Note: the PDK is modified. The flow below ran on IHP SG13G2 with a modified .lib file, in which the cells' delays, pin capacitances and power were randomly rescaled. The results are therefore not those of the original IHP SG13G2. The other PDK files (.lef, .gds, wire RC) are unchanged.

--- config.mk ---
export PLATFORM = ihp-sg13g2
export DESIGN_NAME = sumador_rr_sched
export DESIGN_NICKNAME = d
export VERILOG_FILES = /design/src/rtl/sumador_pkg.sv /design/src/rtl/sumador_rr_arbiter.sv /design/src/rtl/sumador_rr_sched.sv
export SDC_FILE = /design/constraint.sdc
export NUM_CORES = 1
export LEC_CHECK = 0
export BUFFER_PORTS_ARGS = -buffer_cell sg13g2_buf_2
export CORE_AREA = 25 25 112 115
export DETAILED_ROUTE_END_ITERATION = 12
export DIE_AREA = 0 0 137 140
export LIB_FILES = /design/modified/sg13g2_stdcell_typ_1p20V_25C.lib
export PLACE_DENSITY = 0.8
export SLEW_MARGIN = 10
export SYNTH_ARGS = -nofsm -noshare
export SYNTH_HDL_FRONTEND = slang
export SYNTH_HIERARCHICAL = 1
export SYNTH_SLANG_ARGS = --single-unit
--- constraint.sdc ---
create_clock -name clk -period 1.1 [get_ports clk]
set_clock_uncertainty 0.2 [all_clocks]
set_input_delay 0 -clock clk [delete_from_list [all_inputs] [get_ports clk]]
set_output_delay 0 -clock clk [all_outputs]
set_load 0.005 [all_outputs]
--- src/rtl/sumador_pkg.sv ---
// Shared types and helpers for the round-robin adder scheduler.
package sumador_pkg;

  localparam int unsigned WIDTH_DEF = 8;
  localparam int unsigned CNT_W     = 16;

  typedef enum logic [1:0] {
    IDLE = 2'd0,
    EXEC = 2'd1,
    RESP = 2'd2
  } sched_state_t;

  // Requester-ID width; at least one bit so ports never collapse to zero width.
  function automatic int unsigned id_w(input int unsigned n);
    return (n > 1) ? $clog2(n) : 1;
  endfunction

endpackage

--- src/rtl/sumador_rr_arbiter.sv ---
// Combinational round-robin arbiter: first valid requester at or after the
// pointer, searching cyclically.
module sumador_rr_arbiter
  import sumador_pkg::*;
#(
  parameter int unsigned NREQ = 2
) (
  input  logic [NREQ-1:0]           i_req,
  input  logic [id_w(NREQ)-1:0]     i_rr_ptr,
  output logic [NREQ-1:0]           o_grant_oh_c,
  output logic [id_w(NREQ)-1:0]     o_grant_idx_c,
  output logic                      o_any_valid_c
);

  localparam int unsigned IDW = id_w(NREQ);

  logic [IDW-1:0] w_idx;

  always_comb begin
    o_grant_oh_c  = '0;
    o_grant_idx_c = '0;
    o_any_valid_c = 1'b0;
    w_idx         = '0;
    for (int unsigned i = 0; i < NREQ; i++) begin
      w_idx = IDW'((32'(i_rr_ptr) + i) % NREQ);
      if (!o_any_valid_c && i_req[w_idx]) begin
        o_any_valid_c        = 1'b1;
        o_grant_idx_c        = w_idx;
        o_grant_oh_c[w_idx]  = 1'b1;
      end
    end
  end

endmodule

--- src/rtl/sumador_rr_sched.sv ---
// Round-robin scheduler sharing one external combinational adder among NREQ
// requesters. Optional completion counter enabled by SUMADOR_SCHED_STATS_EN.
module sumador_rr_sched
  import sumador_pkg::*;
#(
  parameter int unsigned NREQ  = 2,
  parameter int unsigned WIDTH = WIDTH_DEF
) (
  input  logic                    clk,
  input  logic                    rst,
  input  logic [NREQ-1:0]         req_valid,
  output logic [NREQ-1:0]         req_ready,
  input  logic [NREQ*WIDTH-1:0]   req_a,
  input  logic [NREQ*WIDTH-1:0]   req_b,
  output logic [WIDTH-1:0]        add_a,
  output logic [WIDTH-1:0]        add_b,
  input  logic [WIDTH-1:0]        add_sum,
  input  logic                    add_cout,
  output logic                    rsp_valid,
  input  logic                    rsp_ready,
  output logic [id_w(NREQ)-1:0]   rsp_id,
  output logic [WIDTH-1:0]        rsp_sum,
  output logic                    rsp_cout,
  output logic [CNT_W-1:0]        ops_count
);

  localparam int unsigned IDW = id_w(NREQ);

  sched_state_t   r_state, w_state_nxt;
  logic [IDW-1:0] r_rr_ptr, r_id, r_rsp_id, w_grant_idx;
  logic [NREQ-1:0] w_grant_oh;
  logic           w_any_valid, w_accept, w_done;
  logic [WIDTH-1:0] r_add_a, r_add_b, r_rsp_sum;
  logic           r_rsp_valid, r_rsp_cout;
  logic [WIDTH-1:0] w_a_sl [NREQ];
  logic [WIDTH-1:0] w_b_sl [NREQ];

  for (genvar g = 0; g < NREQ; g++) begin : g_slice
    assign w_a_sl[g] = req_a[g*WIDTH +: WIDTH];
    assign w_b_sl[g] = req_b[g*WIDTH +: WIDTH];
  end

  sumador_rr_arbiter #(.NREQ(NREQ)) u_arb (
    .i_req         (req_valid),
    .i_rr_ptr      (r_rr_ptr),
    .o_grant_oh_c  (w_grant_oh),
    .o_grant_idx_c (w_grant_idx),
    .o_any_valid_c (w_any_valid)
  );

  always_ff @(posedge clk) begin
    if (rst) r_state <= IDLE;
    else     r_state <= w_state_nxt;
  end

  // Next state and the same-cycle request handshake.
  always_comb begin
    w_state_nxt = r_state;
    req_ready   = '0;
    w_accept    = 1'b0;
    w_done      = 1'b0;
    case (r_state)
      IDLE: begin
        if (w_any_valid && !rst) begin
          req_ready   = w_grant_oh;
          w_accept    = 1'b1;
          w_state_nxt = EXEC;
        end
      end
      EXEC: w_state_nxt = RESP;
      RESP: begin
        if (rsp_ready) begin
          w_done      = 1'b1;
          w_state_nxt = IDLE;
        end
      end
      default: w_state_nxt = IDLE;
    endcase
  end

  // Adder operands live only for the EXEC cycle; result captured at its end.
  always_ff @(posedge clk) begin
    if (rst) begin
      r_add_a     <= '0;
      r_add_b     <= '0;
      r_id        <= '0;
      r_rr_ptr    <= '0;
      r_rsp_valid <= 1'b0;
      r_rsp_sum   <= '0;
      r_rsp_cout  <= 1'b0;
      r_rsp_id    <= '0;
    end else begin
      if (w_accept) begin
        r_add_a <= w_a_sl[w_grant_idx];
        r_add_b <= w_b_sl[w_grant_idx];
        r_id    <= w_grant_idx;
      end else if (r_state == EXEC) begin
        r_add_a     <= '0;
        r_add_b     <= '0;
        r_rsp_sum   <= add_sum;
        r_rsp_cout  <= add_cout;
        r_rsp_id    <= r_id;
        r_rsp_valid <= 1'b1;
      end
      if (w_done) begin
        r_rsp_valid <= 1'b0;
        r_rr_ptr    <= IDW'((32'(r_id) + 32'd1) % NREQ);
      end
    end
  end

  assign add_a     = r_add_a;
  assign add_b     = r_add_b;
  assign rsp_valid = r_rsp_valid;
  assign rsp_sum   = r_rsp_sum;
  assign rsp_cout  = r_rsp_cout;
  assign rsp_id    = r_rsp_id;

`ifdef SUMADOR_SCHED_STATS_EN
  logic [CNT_W-1:0] r_ops_count;

  always_ff @(posedge clk) begin
    if (rst)         r_ops_count <= '0;
    else if (w_done) r_ops_count <= r_ops_count + CNT_W'(1);
  end

  assign ops_count = r_ops_count;
`else
  assign ops_count = '0;
`endif

endmodule

--- ihp-sg13g2_excerpts/config.mk ---
# Excerpt of ihp-sg13g2/config.mk
# The design's config.mk overrides what is set with ?=.
export DONT_USE_CELLS += \
sg13g2_lgcp_1 \
sg13g2_sighold \
sg13g2_slgcp_1 \
sg13g2_dfrbp_2
export CORE_MARGIN ?= 17.5
export PLACE_DENSITY ?= 0.65
export MIN_ROUTING_LAYER    ?= Metal2
export MAX_ROUTING_LAYER    ?= Metal5
--- ihp-sg13g2_excerpts/tech.lef ---
# Excerpt of ihp-sg13g2/lef/sg13g2_tech.lef
LAYER Metal2
  TYPE ROUTING ;
  DIRECTION VERTICAL ;
  PITCH 0.48 ;
  WIDTH 0.20 ;
END Metal2
LAYER Metal3
  TYPE ROUTING ;
  DIRECTION HORIZONTAL ;
  PITCH 0.42 ;
  WIDTH 0.20 ;
END Metal3
LAYER Metal4
  TYPE ROUTING ;
  DIRECTION VERTICAL ;
  PITCH 0.48 ;
  WIDTH 0.20 ;
END Metal4
LAYER Metal5
  TYPE ROUTING ;
  DIRECTION HORIZONTAL ;
  PITCH 0.42 ;
  WIDTH 0.20 ;
END Metal5
# Excerpt of ihp-sg13g2/lef/sg13g2_stdcell.lef
SITE CoreSite
  CLASS CORE ;
  SIZE 0.48 BY 3.78 ;
END CoreSite
--- ihp-sg13g2_excerpts/setRC.tcl ---
# Excerpt of ihp-sg13g2/setRC.tcl
# Resistance in kohm and capacitance in pF, per um of wire. Final timing uses extracted values instead.
set_layer_rc -layer Metal2 -resistance 2.53519E-03 -capacitance 1.69121E-04
set_layer_rc -layer Metal3 -resistance 1.54329E-03 -capacitance 1.82832E-04
set_layer_rc -layer Metal4 -resistance 6.31424E-04 -capacitance 1.66454E-04
set_layer_rc -layer Metal5 -resistance 6.84051E-04 -capacitance 8.57431E-05
set_wire_rc -signal -resistance 2.07259E-03 -capacitance 1.73072E-04
set_wire_rc -clock -resistance 2.48603E-03 -capacitance 1.44812E-04
--- ihp-sg13g2_excerpts/modified/cells.lib ---
/* Modified .lib (not the original IHP SG13G2 values) */
/* Excerpt of the modified library that the flow read. It holds, for a selection of cell families,
   the type with the most instances after synthesis (run 1). Some cells of the worst setup path
   after layout (run 1) are included. Delay tables are given for some arcs of that path, cut to the
   rows and columns near its slews and loads. The other tables are samples, cut to their first index
   points. Everything else is left out. */
/* /design/modified/sg13g2_stdcell_typ_1p20V_25C.lib (modified) */
library (sg13g2_stdcell_typ_1p20V_25C) {
  delay_model : table_lookup;
  capacitive_load_unit (1,pf);
  leakage_power_unit : "1pW";
  time_unit : "1ns";
  voltage_unit : "1V";
  nom_voltage : 1.2;
  power_lut_template (POWER_7x7ds1) {
    variable_1 : input_transition_time;
    variable_2 : total_output_net_capacitance;
  }
  lu_table_template (TIMING_DELAY_7x7ds1) {
    variable_1 : input_net_transition;
    variable_2 : total_output_net_capacitance;
  }
  power_lut_template (passive_POWER_7x1ds1) {
    variable_1 : input_transition_time;
  }
  cell (sg13g2_a21oi_2) {
    area : 14.5152;
    cell_leakage_power : 217.499;
    pin (Y) {
      direction : "output";
      function : "!((A1*A2)+B1)";
      timing () {
        related_pin : "A1";
        timing_sense : negative_unate;
        timing_type : combinational;
        cell_rise (TIMING_DELAY_7x7ds1) {
          index_1 ("0.0186, 0.0966, 0.174");
          index_2 ("0.001, 0.0468, 0.078");
          values ( \
            "0.0337245, 0.141031, 0.212512", \
            "0.0531653, 0.166605, 0.23845", \
            "0.0633893, 0.188037, 0.260785" \
          );
        }
      }
      internal_power () {
        related_pin : "B1";
        rise_power (POWER_7x7ds1) {
          index_1 ("0.0186, 0.0966");
          index_2 ("0.001, 0.0468");
          values ( \
            "0.00267533, 0.0032908", \
            "0.00266706, 0.00302459" \
          );
        }
      }
    }
    pin (A1) {
      direction : "input";
      capacitance : 0.00546426;
      rise_capacitance : 0.00541262;
      fall_capacitance : 0.00551588;
    }
    pin (A2) {
      direction : "input";
      capacitance : 0.00571546;
      rise_capacitance : 0.00580108;
      fall_capacitance : 0.00562985;
    }
    pin (B1) {
      direction : "input";
      capacitance : 0.0053017;
      rise_capacitance : 0.00543475;
      fall_capacitance : 0.00516865;
    }
  }
  cell (sg13g2_and2_1) {
    area : 9.072;
    cell_leakage_power : 88.0704;
    pin (X) {
      direction : "output";
      function : "(A*B)";
      timing () {
        related_pin : "A";
        timing_sense : positive_unate;
        timing_type : combinational;
        cell_rise (TIMING_DELAY_7x7ds1) {
          index_1 ("0.0186, 0.0966");
          index_2 ("0.001, 0.0234, 0.039");
          values ( \
            "0.0437563, 0.0891541, 0.117998", \
            "0.0650016, 0.111042, 0.139836" \
          );
        }
      }
    }
    pin (A) {
      direction : "input";
      capacitance : 0.00256799;
      rise_capacitance : 0.00256981;
      fall_capacitance : 0.00256615;
    }
    pin (B) {
      direction : "input";
      capacitance : 0.00256148;
      rise_capacitance : 0.00261539;
      fall_capacitance : 0.00250757;
    }
  }
  cell (sg13g2_buf_1) {
    area : 7.2576;
    cell_leakage_power : 72.8092;
    pin (X) {
      direction : "output";
      function : "A";
      timing () {
        related_pin : "A";
        timing_sense : positive_unate;
        timing_type : combinational;
        cell_rise (TIMING_DELAY_7x7ds1) {
          index_1 ("0.0186, 0.0966, 0.174");
          index_2 ("0.001, 0.0234");
          values ( \
            "0.0601381, 0.139531", \
            "0.100399, 0.180566", \
            "0.125583, 0.206643" \
          );
        }
      }
    }
    pin (A) {
      direction : "input";
      capacitance : 0.00224076;
      rise_capacitance : 0.0022698;
      fall_capacitance : 0.00221171;
    }
  }
  cell (sg13g2_buf_8) {
    area : 23.5872;
    pin (X) {
      direction : "output";
      function : "A";
      timing () {
        related_pin : "A";
        timing_sense : positive_unate;
        timing_type : combinational;
        cell_rise (TIMING_DELAY_7x7ds1) {
          index_1 ("0.0186, 0.0966");
          index_2 ("0.001, 0.1872");
          values ( \
            "0.0676032, 0.15574", \
            "0.113351, 0.202911" \
          );
        }
      }
    }
    pin (A) {
      direction : "input";
      capacitance : 0.00848012;
      rise_capacitance : 0.00862176;
      fall_capacitance : 0.00833849;
    }
  }
  cell (sg13g2_dfrbpq_1) {
    area : 48.9888;
    cell_leakage_power : 316.52;
    pin (Q) {
      direction : "output";
      function : "IQ";
    }
    pin (CLK) {
      direction : "input";
      capacitance : 0.0026312;
      rise_capacitance : 0.00282088;
      fall_capacitance : 0.00240989;
      internal_power () {
        rise_power (passive_POWER_7x1ds1) {
          index_1 ("0.0186, 0.0966, 0.174");
          values ( \
            "0.00817463, 0.00788877, 0.00790831" \
          );
        }
      }
    }
    pin (D) {
      direction : "input";
      capacitance : 0.00134864;
      rise_capacitance : 0.00133905;
      fall_capacitance : 0.00135823;
    }
    pin (RESET_B) {
      direction : "input";
      capacitance : 0.00483233;
      rise_capacitance : 0.00484176;
      fall_capacitance : 0.00482446;
    }
    ff (IQ,IQN) {
      clear : "RESET_B'";
      clocked_on : "CLK";
      next_state : "D";
    }
  }
  cell (sg13g2_dfrbpq_2) {
    area : 50.8032;
    pin (Q) {
      direction : "output";
      function : "IQ";
      timing () {
        related_pin : "CLK";
        timing_sense : non_unate;
        timing_type : rising_edge;
        cell_rise (TIMING_DELAY_7x7ds1) {
          index_1 ("0.0186, 0.0966, 0.174");
          index_2 ("0.001, 0.0468");
          values ( \
            "0.1993, 0.284702", \
            "0.243983, 0.329374", \
            "0.274551, 0.359923" \
          );
        }
      }
    }
    pin (CLK) {
      direction : "input";
      capacitance : 0.00264011;
      rise_capacitance : 0.00283012;
      fall_capacitance : 0.00241842;
    }
    pin (D) {
      direction : "input";
      capacitance : 0.00135212;
      rise_capacitance : 0.00134266;
      fall_capacitance : 0.00136158;
    }
    pin (RESET_B) {
      direction : "input";
      capacitance : 0.00487418;
      rise_capacitance : 0.00488403;
      fall_capacitance : 0.00486599;
    }
    ff (IQ,IQN) {
      clear : "RESET_B'";
      clocked_on : "CLK";
      next_state : "D";
    }
  }
  cell (sg13g2_inv_1) {
    area : 5.4432;
    cell_leakage_power : 31.5016;
    pin (Y) {
      direction : "output";
      function : "!(A)";
      timing () {
        related_pin : "A";
        timing_sense : negative_unate;
        timing_type : combinational;
        cell_rise (TIMING_DELAY_7x7ds1) {
          index_1 ("0.0186, 0.0966, 0.174");
          index_2 ("0.001, 0.0234");
          values ( \
            "0.0170687, 0.0704644", \
            "0.0330617, 0.105725", \
            "0.0410512, 0.133655" \
          );
        }
      }
    }
    pin (A) {
      direction : "input";
      capacitance : 0.00240866;
      rise_capacitance : 0.00245213;
      fall_capacitance : 0.0023652;
    }
  }
  cell (sg13g2_mux2_1) {
    area : 18.144;
    cell_leakage_power : 197.071;
    pin (X) {
      direction : "output";
      function : "(!S*A0)+(S*A1)";
      timing () {
        related_pin : "A0";
        timing_sense : positive_unate;
        timing_type : combinational;
        cell_rise (TIMING_DELAY_7x7ds1) {
          index_1 ("0.0186, 0.0966");
          index_2 ("0.001, 0.0234");
          values ( \
            "0.0536561, 0.101618", \
            "0.0777754, 0.125964" \
          );
        }
      }
      internal_power () {
        related_pin : "S";
        rise_power (POWER_7x7ds1) {
          index_1 ("0.0186, 0.0966");
          index_2 ("0.001, 0.0234, 0.039");
          values ( \
            "0.0056276, 0.00586357, 0.00588062", \
            "0.00557097, 0.00579497, 0.00583118" \
          );
        }
      }
    }
    pin (A0) {
      direction : "input";
      capacitance : 0.00255811;
      rise_capacitance : 0.00259717;
      fall_capacitance : 0.00251903;
    }
    pin (A1) {
      direction : "input";
      capacitance : 0.00265384;
      rise_capacitance : 0.00269275;
      fall_capacitance : 0.00261493;
    }
    pin (S) {
      direction : "input";
      capacitance : 0.00464629;
      rise_capacitance : 0.00468886;
      fall_capacitance : 0.00460371;
    }
  }
  cell (sg13g2_nand2_1) {
    area : 7.2576;
    cell_leakage_power : 37.373;
    pin (Y) {
      direction : "output";
      function : "!(A*B)";
    }
    pin (A) {
      direction : "input";
      capacitance : 0.00236646;
      rise_capacitance : 0.00240066;
      fall_capacitance : 0.00233226;
    }
    pin (B) {
      direction : "input";
      capacitance : 0.00244206;
      rise_capacitance : 0.00253874;
      fall_capacitance : 0.00234536;
    }
  }
  cell (sg13g2_nand2b_1) {
    area : 9.072;
    pin (Y) {
      direction : "output";
      function : "!(!A_N*B)";
      timing () {
        related_pin : "B";
        timing_sense : negative_unate;
        timing_type : combinational;
        cell_fall (TIMING_DELAY_7x7ds1) {
          index_1 ("0.0186, 0.0966");
          index_2 ("0.001, 0.0234");
          values ( \
            "0.0310414, 0.108655", \
            "0.0501587, 0.137732" \
          );
        }
      }
    }
    pin (A_N) {
      direction : "input";
      capacitance : 0.00183859;
      rise_capacitance : 0.00186312;
      fall_capacitance : 0.00181405;
    }
    pin (B) {
      direction : "input";
      capacitance : 0.0024808;
      rise_capacitance : 0.00257784;
      fall_capacitance : 0.00238377;
    }
  }
  cell (sg13g2_nor2b_1) {
    area : 9.072;
    cell_leakage_power : 93.7858;
    pin (Y) {
      direction : "output";
      function : "!(A+!B_N)";
      timing () {
        related_pin : "B_N";
        timing_sense : positive_unate;
        timing_type : combinational;
        cell_rise (TIMING_DELAY_7x7ds1) {
          index_1 ("0.0186, 0.0966");
          index_2 ("0.001, 0.0234, 0.039");
          values ( \
            "0.0797986, 0.225551, 0.325223", \
            "0.117026, 0.263053, 0.363032" \
          );
        }
      }
    }
    pin (A) {
      direction : "input";
      capacitance : 0.00248496;
      rise_capacitance : 0.00254777;
      fall_capacitance : 0.00242214;
    }
    pin (B_N) {
      direction : "input";
      capacitance : 0.00192604;
      rise_capacitance : 0.00195171;
      fall_capacitance : 0.00190038;
    }
  }
  cell (sg13g2_o21ai_1) {
    area : 9.072;
    cell_leakage_power : 91.1808;
    pin (Y) {
      direction : "output";
      function : "!((A1+A2)*B1)";
      timing () {
        related_pin : "A1";
        timing_sense : negative_unate;
        timing_type : combinational;
        cell_rise (TIMING_DELAY_7x7ds1) {
          index_1 ("0.0186, 0.0966");
          index_2 ("0.001, 0.0234");
          values ( \
            "0.0728572, 0.243753", \
            "0.10393, 0.279075" \
          );
        }
      }
    }
    pin (A1) {
      direction : "input";
      capacitance : 0.00276467;
      rise_capacitance : 0.00284063;
      fall_capacitance : 0.00268871;
    }
    pin (A2) {
      direction : "input";
      capacitance : 0.00273929;
      rise_capacitance : 0.00289258;
      fall_capacitance : 0.002586;
    }
    pin (B1) {
      direction : "input";
      capacitance : 0.0026319;
      rise_capacitance : 0.00270569;
      fall_capacitance : 0.0025581;
    }
  }
  cell (sg13g2_or4_1) {
    area : 14.5152;
    cell_leakage_power : 78.1887;
    pin (X) {
      direction : "output";
      function : "(A+B+C+D)";
      timing () {
        related_pin : "A";
        timing_sense : positive_unate;
        timing_type : combinational;
        cell_rise (TIMING_DELAY_7x7ds1) {
          index_1 ("0.0186, 0.0966, 0.174");
          index_2 ("0.001, 0.0234, 0.039");
          values ( \
            "0.0479605, 0.0974056, 0.128777", \
            "0.0785473, 0.127884, 0.159266", \
            "0.0996833, 0.149897, 0.181164" \
          );
        }
      }
    }
    pin (A) {
      direction : "input";
      capacitance : 0.00207028;
      rise_capacitance : 0.00208082;
      fall_capacitance : 0.00205974;
    }
    pin (B) {
      direction : "input";
      capacitance : 0.00199772;
      rise_capacitance : 0.0020258;
      fall_capacitance : 0.00196965;
    }
    pin (C) {
      direction : "input";
      capacitance : 0.00197151;
      rise_capacitance : 0.0020123;
      fall_capacitance : 0.00193074;
    }
    pin (D) {
      direction : "input";
      capacitance : 0.00190583;
      rise_capacitance : 0.00198926;
      fall_capacitance : 0.00182241;
    }
  }
  cell (sg13g2_tiehi) {
    area : 7.2576;
    cell_leakage_power : 51.6788;
    pin (L_HI) {
      direction : "output";
      function : "1";
    }
  }
}
(results with the modified .lib)
## Word-level counts from Yosys, hierarchy flattened

Index checks and enable logic that the tools add are counted.

- Register bits after elaboration: 31
- Input bits: 46
- Logic and storage cells: 66

- $add $sub $neg: 2
- Order comparisons: 5
- Eq/ne operators: 4
- Multiplexer cells: 32
- Bitwise logic cells: 3
- Reduce and logical (&&, ||, !) cells: 11

Operators by type and width:

| kind | number |
|---|---|
| 8-bit 2-to-1 mux | 9 |
| 1-bit 2-to-1 mux | 14 |
| 2-bit 2-to-1 mux | 6 |
| 2-bit one-hot mux with 3 select lines | 1 |
| 1-bit logical AND | 4 |
| 1-bit by 2-bit less-than comparator with 1-bit output, second input constant | 2 |
| 2-bit inequality test, second input constant | 2 |
| 2-bit AND reduction | 2 |
| 1-bit adder, second input constant | 2 |
| 1-bit demux with 1-bit select | 2 |
| 2-bit by 1-bit == test with 1-bit output, second input constant | 1 |
| 2-bit == test, second input constant | 1 |
| 1-bit >= comparator, second input constant | 2 |
| 2-bit >= comparator, second input constant | 1 |
| 1-bit logical NOT | 2 |
| 2-bit logical NOT | 1 |
| 1-bit NOT with 2-bit output | 1 |
| 2-bit OR | 1 |
| 2-bit nonzero test | 1 |
| 2-bit OR reduction | 1 |
| 1-bit NOT | 1 |

## Depth between registers and ports, before layout

Gate-level depths: netlist (run 1).

- Depth after elaboration: 11
- Depth in mapped cells: 8
- Gate-level depth less buffers: 6

## By module

Netlist (run 1), hierarchy kept.

By module, submodules not included:

| module | times used | cells an instance | area each (um^2) |
|---|---|---|---|
| sumador_rr_sched | 1 | 177 | 3171.6 |
| sumador_rr_arbiter | 1 | 6 | 49.0 |

## Worst setup path before layout (run 1)

Ideal clock, no wire load.

- Path type: register to register
- Start: register r_rr_ptr
- End: register r_add_a[0], in the netlist add_a[0]
- Library setup time: 152 ps
- Arrival time: 741 ps
- Path slack: 7 ps
- Cell stages (with the launch flop): 8
- Period minus slack after synthesis: 1093 ps
- Cells stage by stage: dfrbpq_1 -> nand2b_1 -> and2_1 -> buf_8 -> buf_4 -> mux2_1 -> nand2_2 -> a21oi_2

- Cells in the longest elaborated chain, start to end: 11

Ends and longest elaborated chain:

| item | line | RTL |
|---|---|---|
| from (decl) | sumador_rr_sched.sv:30 | `logic [IDW-1:0] r_rr_ptr, r_id, r_rsp_id, w_grant_idx;` |
| from (signal assigned) | sumador_rr_sched.sv:107 | `r_rr_ptr <= IDW'((32'(r_id) + 32'd1) % NREQ);` |
| 1-bit 2-to-1 mux (implied by the code) (2 in series) | sumador_rr_arbiter.sv:26 | `if (!o_any_valid_c && i_req[w_idx]) begin` |
| 1-bit 2-to-1 mux | sumador_rr_arbiter.sv:26 |  |
| 1-bit logical NOT | sumador_rr_arbiter.sv:26 |  |
| 1-bit logical AND | sumador_rr_arbiter.sv:26 |  |
| 1-bit 2-to-1 mux (*) | sumador_rr_arbiter.sv:26 |  |
| via w_grant_idx | sumador_rr_sched.sv:30 |  |
| 1-bit NOT with 2-bit output (implied by the code) (*) | sumador_rr_sched.sv:94 | `r_add_a <= w_a_sl[w_grant_idx];` |
| 8-bit 2-to-1 mux (implied by the code) (*) (3 in series) | sumador_rr_sched.sv:94 |  |
| 8-bit 2-to-1 mux (*) | sumador_rr_sched.sv:93 | `if (w_accept) begin` |
| to (signal assigned) | sumador_rr_sched.sv:94 |  |
| to (decl) | sumador_rr_sched.sv:33 | `logic [WIDTH-1:0] r_add_a, r_add_b, r_rsp_sum;` |

Mark *: on every way through the listed nets, which the timed path passes. The rest lies on a longest branch. The select of a mux whose other input is x is not followed.
A chain may end at the register's enable or synchronous reset.

## Worst setup path in the final report (run 1)

- Start: register r_state[1]
- End: register r_state[1]

- Cells in the longest elaborated chain, start to end: 3

Ends and longest elaborated chain:

| item | line | RTL |
|---|---|---|
| from (decl) | sumador_rr_sched.sv:29 | `sched_state_t r_state, w_state_nxt;` |
| from (signal assigned) | sumador_rr_sched.sv:53 | `else r_state <= w_state_nxt;` |
| 2-bit == test or 2-bit logical NOT (tied branches) | sumador_rr_sched.sv:62 | `case (r_state)` |
| 2-bit inequality test (no line) | - |  |
| 2-bit AND reduction (no line) | - |  |

Several ways; a longest one is shown, not always the timed one.

## The excerpt's cells in the synthesized netlist (run 1)

Instances and area:

| library cell | number | area (um^2) |
|---|---|---|
| dfrbpq_1 | 31 | 1518.7 |
| nand2_1 | 22 | 159.7 |
| buf_1 | 21 | 152.4 |
| mux2_1 | 16 | 290.3 |
| a21oi_2 | 16 | 232.2 |
| buf_8 | 4 | 94.3 |
| nand2b_1 | 4 | 36.3 |
| and2_1 | 3 | 27.2 |
| nor2b_1 | 3 | 27.2 |
| o21ai_1 | 2 | 18.1 |
| inv_1 | 2 | 10.9 |
| or4_1 | 1 | 14.5 |
| tiehi | 1 | 7.3 |
| other types (12) | 57 | 631.4 |
| total | 183 | 3220.6 |

## Worst setup path after layout (run 1), arc by arc

With extracted wires. A load is pins plus wire; the timer also models wire resistance, so a delay can differ from the table's value at that load.

- Path type: register to register
- Clock arrival at the launching flip-flop: 0.2673 ns

Arcs:

| library cell | timing arc | edge in and out | wire delay to the input (ns) | slew at the input (ns) | fanout | output load (pF) | cell delay (ns) |
|---|---|---|---|---|---|---|---|
| dfrbpq_2 | CLK->Q | rise->rise | 0.0000 | 0.0429 | 3 | 0.0136 | 0.2368 |
| buf_1 | A->X | rise->rise | 0.0001 | 0.0489 | 1 | 0.0124 | 0.1162 |
| buf_8 | A->X | rise->rise | 0.0002 | 0.0715 | 2 | 0.0169 | 0.1062 |
| buf_8 | A->X | rise->rise | 0.0002 | 0.0293 | 4 | 0.0135 | 0.0798 |
| nand2b_1 | B->Y | rise->fall | 0.0001 | 0.0250 | 1 | 0.0038 | 0.0426 |
| o21ai_1 | A1->Y | fall->rise | 0.0000 | 0.0307 | 1 | 0.0052 | 0.1095 |
| nor2b_1 | B_N->Y | rise->rise | 0.0001 | 0.0953 | 1 | 0.0036 | 0.1335 |

- Arrival time: 1.0925 ns
- Required time: 1.0143 ns
- Path slack: -0.0782 ns

(results with the modified .lib)
==> metrics.md, run 1 <==
| Metric | Value |
|---|---|
| Post-synthesis mux area share | 9.01% |
| Root Buffer | buf_4 |
| Worst Setup Start Kind | flip-flop |
| Critical Path RT | approximately 1.0 ns |
| Seq pwr share | between 50% and 60% |
| Post-Place Cells | ~290 |
| Clock Latency Late Sink | 0.27 ns |
| Initial antenna violation count | 0 |
| Final setup violation count | 28 |
| CTS tree | done |
| Pre-antenna DRT Iters | 4 |
| Post-synthesis compound-gate area fraction | a little under an eighth |
| Power per standard cell area | 433 nW/um^2 |
| CTS Sinks | 31 |
| Internal power | 1750 uW |
| Remaining global-route overflow | 0 |
| Drt drc | 0 |
| ANT cells | 0 |
| Top cells by area, synth | dfrbpq_1 (47%), mux2_1 (9.0%), a21oi_2 (7.2%) |
| Tap cell count | 0 |
| Synth Register Bits | 31 |
| DIE AREA | between 15000 and 20000 sq um |
| Slowest CP cell | dfrbpq_2 |
| Simple-Gate Fraction of Synth Area | 19.5% |
| Final Non-Filler Cells | 354 |
| Switching Fraction | 21.6% |
| DP Worst Slack | -0.0148 ns |
| Status | finished, violations left |
| Crit path arrival time | between 1 and 1.5 ns |
| Crit path setup slack, layout | -0.0782 ns |
| Dpl hpwl | ~6200 um |
| Ports | 91 |
| Max-cap violation count | 0 |
| Largest net degree at the start of global routing | 9 |
| DR iter-0 viols | 91 |
| Final wirelength | between 8000 and 9000 um |
| Clock Path Buffers | 2 |
| Fillcell total | 328 |
| CP max stage delay | about 0.24 ns |
| Chip Width | approximately 140 um |
| Post-layout util | between 60% and 70% |
| XOR/XNOR Fraction of Synth Area | 0% |
| H-tree levels | 3 |
| Combinational power share | between 20% and 30% |
| RD Place Congestion | 0.526 |
| Die Y | between 100 and 150 um |
| Number of global-route vias before repair | 1792 |
| Post-Synthesis Mean Instance Area | between 15 and 20 sq um |
| Rows | 23 |
| Min-Delay Path Class | input port to flip-flop |
| Most frequent CP cell | buf_8 |
| First-pass GRT wire length | 12600 um |
| DR vias | roughly 1700 |
| Top cell type by total area after synthesis | dfrbpq_1 |
| Mapped Cells | approximately 180 |
| Synth Warn # | 4 |
| Antenna viol nets, final | 0 |
| Clock power share | 24.3% |
| TritonCTS Buffers | 9 |
| Psw | between 400 and 500 uW |
| Core ar. | around 7500 sq um |
| Vias per inst | ~4.7 |
| IO Port Bufs | between 70 and 80 |
| Setup crit end kind | flip-flop |
| Mapped cell area | approximately 3200 sq um |
| Post-synthesis sequential area ratio | ~47% |
| Crit Path Max Fanout | 4 |
| Gr usage total | 6.02% |
| # nets final | 401 |
| Fmax | between 800 and 900 MHz |
| Initial Util | a little over two fifths |
| Peak supply drop | 0.00291 V |
| Synth unique cells | 25 |
| Failing checks | setup timing |
| Crit-path cells | buf_1 > buf_8 > buf_8 > nand2b_1 > o21ai_1 > nor2b_1 |
| Slew @ Worst Pin | approximately 0.24 ns |
| Fin crit period | 1.18 ns |
| Final Slew Violations | 0 |
| Top cell type's share of synthesized area | 47.2% |
| Share of cells above drive strength 1 | roughly two fifths |
| Max-fanout violation count | 0 |
| Clock slew at reported path FFs | 0.04 ns |
| Pleak | between 0.15 and 0.2 uW |
| Area growth from synthesis to layout | 59.9% |
| RSZ-0062 raised after global routing | yes |
| Routed wire per std cell | around 24 um |
| Placed inst area | 4050 sq um |
| Final hold vios | 0 |
| Main combinational cell family by area after synthesis | simple AND/OR/NAND/NOR gates |
| Period utilization | 107% |
| WS Path Type | flip-flop to flip-flop |
| Slew margin rel. | between 90% and 100% |
| Design area | between 5000 and 6000 sq um |
-- Yosys cell counts --
cell      number
a21oi_1       13
a21oi_2       16
and2_1         3
buf_1         21
buf_16         2
buf_2          2
buf_4          1
buf_8          4
dfrbpq_1      31
inv_1          2
inv_8          1
mux2_1        16
nand2_1       22
nand2_2       16
nand2b_1       4
nand3_1       16
nand3b_1       1
nor2_1         2
nor2b_1        3
nor3_1         1
o21ai_1        2
or2_1          1
or4_1          1
tiehi          1
tielo          1
-- layout by cell type, fill, tap and decap left out, types with 3 or more instances in the layout --
master         Yosys  final
dfrbpq_1          31     30
tiehi              1     31
mux2_1            16     16
tielo              1     16
a21oi_2           16     16
buf_1             21      7
nand2_2           16     16
nand3_1           16     16
nand2_1           22     22
buf_2              2     83
buf_4              1      9
buf_8              4      9
nand2b_1           4      3
a21oi_1           13     13
dlygate4sd3_1      0     47
-- metrics by stage --
step	setup TNS, ns	hold WS (ns)	total power, uW
6_report	-0.727	0.00384	2230
5_1_grt	-2.45	0.00509	2340
4_1_cts	-0.176	-0.120	2210
3_5_place_dp	-0.0231	-0.0240	1550
3_3_place_gp	0	-0.0252	1540
2_1_floorplan	0	-0.124	1440
-- flip-flops by register name, indices dropped and copies added, names as in the netlist --
signal and flops:
add_a 8, add_b 8, r_id 1, r_rr_ptr 1
r_state 2, rsp_cout 1, rsp_id 1, rsp_sum 8
rsp_valid 1
-- repair_timing --
item	in CTS	in global routing
pin swaps	1	2
hold buffers	45	2
endpoints found under the setup margin	11	29
setup buffers	6	2
gates resized for setup	9	8
gates cloned	0	0
hold endpoints to repair	31	6
-- final timing paths --
check	start	to	slack (ns)	cells after the start
max	r_state[1]	r_state[1]	-0.08	6
min	rst	r_state[0]	0.004	5
max reg2reg	r_state[1]	r_state[1]	-0.08	6
min reg2reg	rsp_id	rsp_id	0.12	2
-- cell type report --
cell class | instances | area (sq um) | area share (%)
clock buffers | 10 | 140 | 2.71
flip-flops and latches | 31 | 1520 | 29.5
inverters | 3 | 29.0 | 0.564
multi-input cells | 117 | 1300 | 25.2
repair buffers | 146 | 1820 | 35.3
tie cells | 47 | 341 | 6.62
-- cell families (layout without fill, tap and decap cells) --
logic type / count (synthesis) / in the layout
AOI/OAI and AO/OA: 31 / 31
buffers and inverters: 33 / 159
muxes: 16 / 16
DFF: 31 / 31
and+or+nand+nor: 70 / 70
other: 2 / 47
-- power groups by stage --
stage / sequential, uW / clock, uW / combinational (uW)
after detailed placement: 1230 / 0 / 323
final: 1220 / 542 / 473
after CTS: 1210 / 560 / 441
after floorplan: 1230 / 0 / 215
after global placement: 1230 / 0 / 316
after global routing: 1220 / 602 / 521
-- worst max-delay path, delay by kind of cell, from the launching register on --
kind            cells  cell delay (ns)
compound gates      1             0.11
simple gates        2             0.17
flops               1             0.24
buf+inv             3             0.31
-- routing by layer --
| layer | up-vias | share of wire [%] | wire length [um] | track usage (%) |
|---|---|---|---|---|
| Metal5 | - | 0 | 0 | 0 |
| Metal4 | 0 | 1.2 | 101 | 0.142 |
| Metal3 | 14 | 39 | 3370 | 8.50 |
| Metal2 | 754 | 60 | 5170 | 16.5 |
| Metal1 | 910 | - | - | - |
(Power assumes the default switching activity.)
==> run 2: changes to the inputs <==
Settings changed: CORE_AREA 25 25 112 115 to 25 25 114 117, CTS_CLUSTER_DIAMETER set to 120, DIE_AREA 0 0 137 140 to 0 0 139 142, GPL_TIMING_DRIVEN set to 0, PLACE_DENSITY 0.8 to 0.79, SYNTH_HIERARCHICAL 1 to unset.
(results with the modified .lib)
==> run 2 against run 1 <==
Net effect:
- maximum frequency down 13%
- first-iteration DRC count up 60%
- synthesized area up 5.6%
- die area up 2.9%
- synthesized cell count up 2.7%
- global-route usage up 1.8 points
- non-clock buffer count up 43
- power up 17%
- clock-buffer cell count unchanged
- cell area up 23%
- flip-flop and latch count unchanged
- the run ends with hold timing, setup timing unresolved
- clock power up 4%
==> metrics.md, run 2 <==
| Metric | Value |
|---|---|
| Dpl hpwl | roughly 7400 um |
| Ports | 91 |
| Synth unique cells | 24 |
| Final setup violation count | 32 |
| Min-Delay Path Class | input port to flip-flop |
| Synth Register Bits | 31 |
| RSZ-0062 raised after global routing | yes |
| Slew margin rel. | 88.6% |
| Max-fanout violation count | 0 |
| Antenna viol nets, final | 0 |
| ANT cells | 0 |
| Share of cells above drive strength 1 | roughly 49% |
| Mapped cell area | 3400 sq um |
| Clock slew at reported path FFs | approximately 0.040 ns |
| Crit Path Max Fanout | 4 |
| Slew @ Worst Pin | roughly 0.28 ns |
| Drt drc | 0 |
| Commonest non-fill, non-tap cell in the layout | buf_2 |
| Pleak | approximately 0.11 uW |
| Vias per inst | approximately 5.4 |
| Core ar. | around 7700 sq um |
| WS Path Type | flip-flop to output pin |
| Setup TNS | -5.13 ns |
| Fillcell total | ~260 |
| Max-cap violation count | 0 |
| Top cell type's share of synthesized area | 44.6% |
| Fmax | around 740 MHz |
| TritonCTS Buffers | 9 |
| Pre-antenna DRT Iters | 4 |
| Routed wire per std cell | 30.2 um |
| Synth top cells by count | dfrbpq_1 (31), nor4_2 (30), a21oi_1 (28) |
| Top cells by area, synth | dfrbpq_1 (45%), nor4_2 (19%), a21oi_1 (7.5%) |
| Period utilization | 123% |
| Peak supply drop | roughly 0.0065 V |
| CTS tree | done |
| Rows | 23 |
| Root Buffer | buf_4 |
| Final Slew Violations | 0 |
| Area growth from synthesis to layout | 86.8% |
| Leading register cell type out of synthesis | dfrbpq_1 |
| RD Place Congestion | ~0.54 |
| Fin crit period | between 1 and 1.5 ns |
| Post-synthesis sequential area ratio | between 40% and 50% |
| Post-Synthesis Mean Instance Area | 18.1 sq um |
| Setup crit end kind | output pin |
| Power per standard cell area | about 410 nW/um^2 |
| IO Port Bufs | between 70 and 80 |
| Final hold vios | 7 |
| Number of global-route vias before repair | between 2000 and 2500 |
| Critical Path RT | around 0.9 ns |
| Worst Setup Start Kind | flip-flop |
| DR iter-0 viols | ~150 |
| CTS Sinks | 31 |
| Cell with the most instances after synthesis | dfrbpq_1 |
| Clock Latency Late Sink | approximately 0.28 ns |
| Worst hold slack | -0.0770 ns |
| Synth Warn # | 1 |
| Largest net degree at the start of global routing | 9 |
| Hold buffer count at CTS | between 40 and 50 |
| # nets final | between 400 and 500 |
| Chip Width | 139 um |
| First-pass GRT wire length | around 16000 um |
| DR vias | 2149 |
| Post-layout util | just over 80% |
| Clock Path Buffers | 2 |
| Final wirelength | around 12000 um |
| Remaining global-route overflow | 0 |
| Top cell type by total area after synthesis | dfrbpq_1 |
| Die Y | approximately 140 um |
| Tap cell count | 0 |
| Initial antenna violation count | 0 |
| DIE AREA | approximately 20000 sq um |
| Gr usage total | approximately 7.8% |
| Crit path setup slack, layout | -0.250 ns |
| Mapped Cells | 188 |
| Crit path arrival time | roughly 1.2 ns |
| Status | finished, violations left |
| Initial Util | between 40 and 50% |
| H-tree levels | 3 |
| Most frequent cells in the layout | buf_2 (84), nor4_2 (46), dlygate4sd3_1 (46) |
| Failing checks | hold timing, setup timing |
[run 2: changes by cell type after synthesis, moves of 16 or more]
cell / delta
a21oi_2: -16
nand2_2: -16
nand3_1: -16
nor4_1: +18
nor4_2: +30
[run 2: logic make-up after synthesis]
group | after synthesis | synth area share, %
buffers and inverters | 38 | 12.1
muxes | 1 | 0.533
DFF | 31 | 44.6
AOI/OAI and AO/OA | 30 | 8.00
other | 2 | 0.427
and+or+nand+nor | 86 | 34.3
[run 2: cell type report]
type,instances,area (sq um),area share (%)
Tie cell,47,341,5.37
Buffer,31,488,7.68
Multi-Input combinational cell,117,1740,27.4
Timing Repair Buffer,158,2090,32.9
Inverter,5,34.5,0.542
Sequential cell,31,1520,24.0
Clock buffer,10,140,2.20
[run 2: per-layer routing]
| layer | wire (um) | global-route usage [%] | vias to the layer above |
|---|---|---|---|
| Metal2 | 6630 | 21.0 | 983 |
| Metal4 | 846 | 1.06 | 0 |
| Metal1 | - | - | 1074 |
| Metal5 | 0 | 0 | - |
| Metal3 | 4570 | 10.6 | 92 |
[run 2: stage by stage]
step           setup WS, ns  hold WS [ns]  total power (uW)  std cells  area, sq um
5_1_grt              -0.320       -0.0768              2730        399         6360
6_report             -0.250       -0.0770              2610        399         6360
4_1_cts              -0.232       -0.0784              2510        398         6100
3_3_place_gp        -0.0688       -0.0276              1680        307         4410
2_1_floorplan       0.00757        -0.145              1500        233         3740
3_5_place_dp         -0.327       -0.0231              1710        321         4510
[run 2: worst max-delay path: stages, from the launching register on]
cell      delay, ns
dfrbpq_2       0.23
or3_1          0.12
buf_8          0.10
buf_16         0.09
buf_16         0.08
or3_1          0.13
inv_2          0.04
buf_8          0.08
[run 2: path summary, 6_finish.rpt]
path	startpoint	endpoint	slack, ns	cells past startpoint
setup reg to reg	r_state[0]	add_a[6]	-0.23	7
hold reg to reg	rsp_sum[6]	rsp_sum[6]	0.12	2
setup / recovery	r_state[0]	req_ready[1]	-0.25	7
hold / removal	req_valid[1]	add_a[4]	-0.08	4
[run 2: where the power goes]
part | internal [uW] | switching (uW) | total [uW]
Sequential | 1220 | 37.8 | 1260
Clock | 286 | 275 | 561
Combinational | 452 | 337 | 789
Total | 1960 | 650 | 2610
[run 2: timing repair]
action                                 4_1_cts  5_1_grt
gates cloned                                 0        0
endpoints found under the hold margin       28        7
setup endpoints to repair                   28       33
pin swaps                                   19       18
setup buffers                               23        5
gates resized for setup                     63       37
==> run 3: changes to the inputs <==
Settings changed: CORE_AREA 25 25 114 117 to 25 25 112 115, DIE_AREA 0 0 139 142 to 0 0 137 140, PLACE_DENSITY 0.79 to 0.8, SYNTH_HIERARCHICAL set to 1.
(results with the modified .lib)
==> run 3 against run 2 <==
Net effect:
- the run ends with setup timing unresolved
- setup slack improved by 0.12 ns
- register-to-register slack improved by 0.10 ns
- maximum frequency increased by 10%
- via count decreased by 16%
- clock power increased by 0.7%
- routed wire length decreased by 15%
- hold slack improved by 0.085 ns
- core utilization decreased by 4.9 points
- combinational power decreased by 17%
==> metrics.md, run 3 (synthesized netlist as in run 1, its figures left out) <==
| Metric | Value |
|---|---|
| Status | finished, violations left |
| Failing checks | setup timing |
| Worst hold slack | ~0.0078 ns |
| Crit path arrival time | between 1 and 1.5 ns |
| ANT cells | 0 |
| CTS tree | done |
| Slowest CP cell | dfrbpq_2 |
| Reg2reg end | add_b[3] |
| Peak supply drop | around 0.0044 V |
| Core ar. | around 7500 sq um |
| Critical Path RT | just over 1 ns |
| Setup TNS | -3.25 ns |
| IO Port Bufs | 74 |
| Crit Path Max Fanout | 8 |
| Share of cells above drive strength 1 | a little over two fifths |
| Drt drc | 0 |
| Metal4 wire len | around 310 um |
| Worst Setup Start Kind | flip-flop |
| DIE AREA | around 19000 sq um |
| Final hold vios | 0 |
| CTS Sinks | 31 |
| Routed wire per std cell | around 26 um |
| Most frequent CP cell | buf_16 |
| Number of global-route vias before repair | slightly below 2000 |
| Slew @ Worst Pin | 0.329 ns |
| Clock Path Buffers | 2 |
| Clock slew at reported path FFs | 0.05 ns |
| Fmax | between 800 and 900 MHz |
| Crit path setup slack, layout | -0.127 ns |
| Final wirelength | 10200 um |
| Psw | roughly 560 uW |
| Pleak | ~0.13 uW |
| Combinational power share | 26.9% |
| Clock Latency Late Sink | 0.28 ns |
| Ports | just over 90 |
| Worst Min Path Start | rst |
| Final Non-Filler Cells | around 390 |
| Initial Util | between 40% and 50% |
| Die Y | ~140 um |
| Slew margin rel. | 86.9% |
| TritonCTS Buffers | 9 |
| Initial antenna violation count | 0 |
| Worst Hold End | r_id |
| Switching Fraction | 23.0% |
| Fin crit period | ~1.2 ns |
| DR iter-0 viols | around 110 |
| Remaining global-route overflow | 0 |
| Power per standard cell area | around 420 nW/um^2 |
| Max-cap violation count | 0 |
| Root Buffer | buf_4 |
| Clock power share | 23.2% |
| Metal3 routed WL | roughly 3600 um |
| DR vias | roughly 1800 |
| Commonest non-fill, non-tap cell in the layout | buf_2 |
| Cells on worst reg2reg path | 8 |
| Pre-antenna DRT Iters | 4 |
| Cells on Worst Hold Path | 6 |
| Metal2 wire length | just over 6000 um |
| H-tree levels | 3 |
| Dpl hpwl | ~6700 um |
| Internal power | 1880 uW |
| RD Place Congestion | 0.526 |
| DR top layer | Metal4 |
| Area growth from synthesis to layout | 81.7% |
| Post-Place Cells | 313 |
| DP Worst Slack | -0.432 ns |
| Vias per inst | about 4.7 |
| Min-Delay Path Class | input port to flip-flop |
| First-pass GRT wire length | between 10000 and 15000 um |
| Period utilization | 112% |
| Seq pwr share | 49.9% |
| RSZ-0062 raised after global routing | yes |
| WS Path Type | flip-flop to flip-flop |
| Overall power | ~2400 uW |
| Gr usage total | under 10% |
| # nets final | 433 |
| Tap cell count | 0 |
| RR Startpoint | r_state[0] |
| Largest net degree at the start of global routing | 9 |
| Chip Width | ~140 um |
| Crit-path cells | buf_1 > buf_2 > nand2b_2 > buf_16 > buf_16 > buf_16 > nand3_1 > a21oi_2 |
| Max-fanout violation count | 0 |
| Final Slew Violations | 0 |
| Final setup violation count | 31 |
| R2R Setup Slk | -0.13 ns |
| Setup crit end kind | flip-flop |
| Antenna viol nets, final | 0 |
| CP max stage delay | 0.23 ns |
| Rows | 23 |
| Most frequent cells in the layout | buf_2 (79), dlygate4sd3_1 (45), buf_1 (32) |
[run 3: worst max-delay path, delay by kind of cell (launching register included)]
kind	cells	cell delay, ns
AND/OR/NAND/NOR	2	0.11
AO/OA/AOI/OAI	1	0.04
flip-flops	1	0.23
buffers and inverters	5	0.51
[run 3: what timing repair did]
action | in CTS | in global routing
resized for setup | 68 | 5
setup buffers | 18 | 4
endpoints found under the hold margin | 28 | 0
setup endpoints to repair | 31 | 32
hold buffers | 45 | 0
pin swaps | 21 | 2
[run 3: area by class of cell]
class / count / area [sq um]
Fill cell: 290 / 1660
Multi-Input combinational cell: 117 / 1380
Tie cell: 47 / 341
Sequential cell: 31 / 1520
Clock buffer: 10 / 140
Buffer: 27 / 419
Inverter: 3 / 29.0
Timing Repair Buffer: 151 / 2020
[run 3: metal layers]
layer / track usage [%] / vias up
Metal5: 0 / -
Metal3: 8.99 / 37
Metal2: 19.8 / 796
Metal4: 0.617 / 0
Metal1: - / 977
[run 3: how the worst max path moves through the flow]
stage               startpoint            to  slack, ns
floorplan             r_rr_ptr      add_a[0]      0.007
global placement      r_rr_ptr      add_b[6]      -0.09
detailed placement  r_state[1]      add_b[3]      -0.43
CTS                 r_state[0]  req_ready[0]      -0.17
global route        r_state[0]  req_ready[0]      -0.20
finish              r_state[0]      add_b[3]      -0.13
[run 3: metrics by stage]
stage / instance area, sq um / util (%)
final: 5850 / 77.9
after global routing: 5850 / 77.9
after CTS: 5840 / 77.8
after detailed placement: 4300 / 57.2
after global placement: 4220 / 56.2
after floorplan: 3550 / -
[run 3: power groups by stage]
stage	Combinational (uW)	Clock, uW	Sequential [uW]
2_1_floorplan	215	0	1230
3_3_place_gp	349	0	1230
3_5_place_dp	373	0	1230
4_1_cts	637	560	1210
5_1_grt	704	625	1220
6_report	656	565	1220
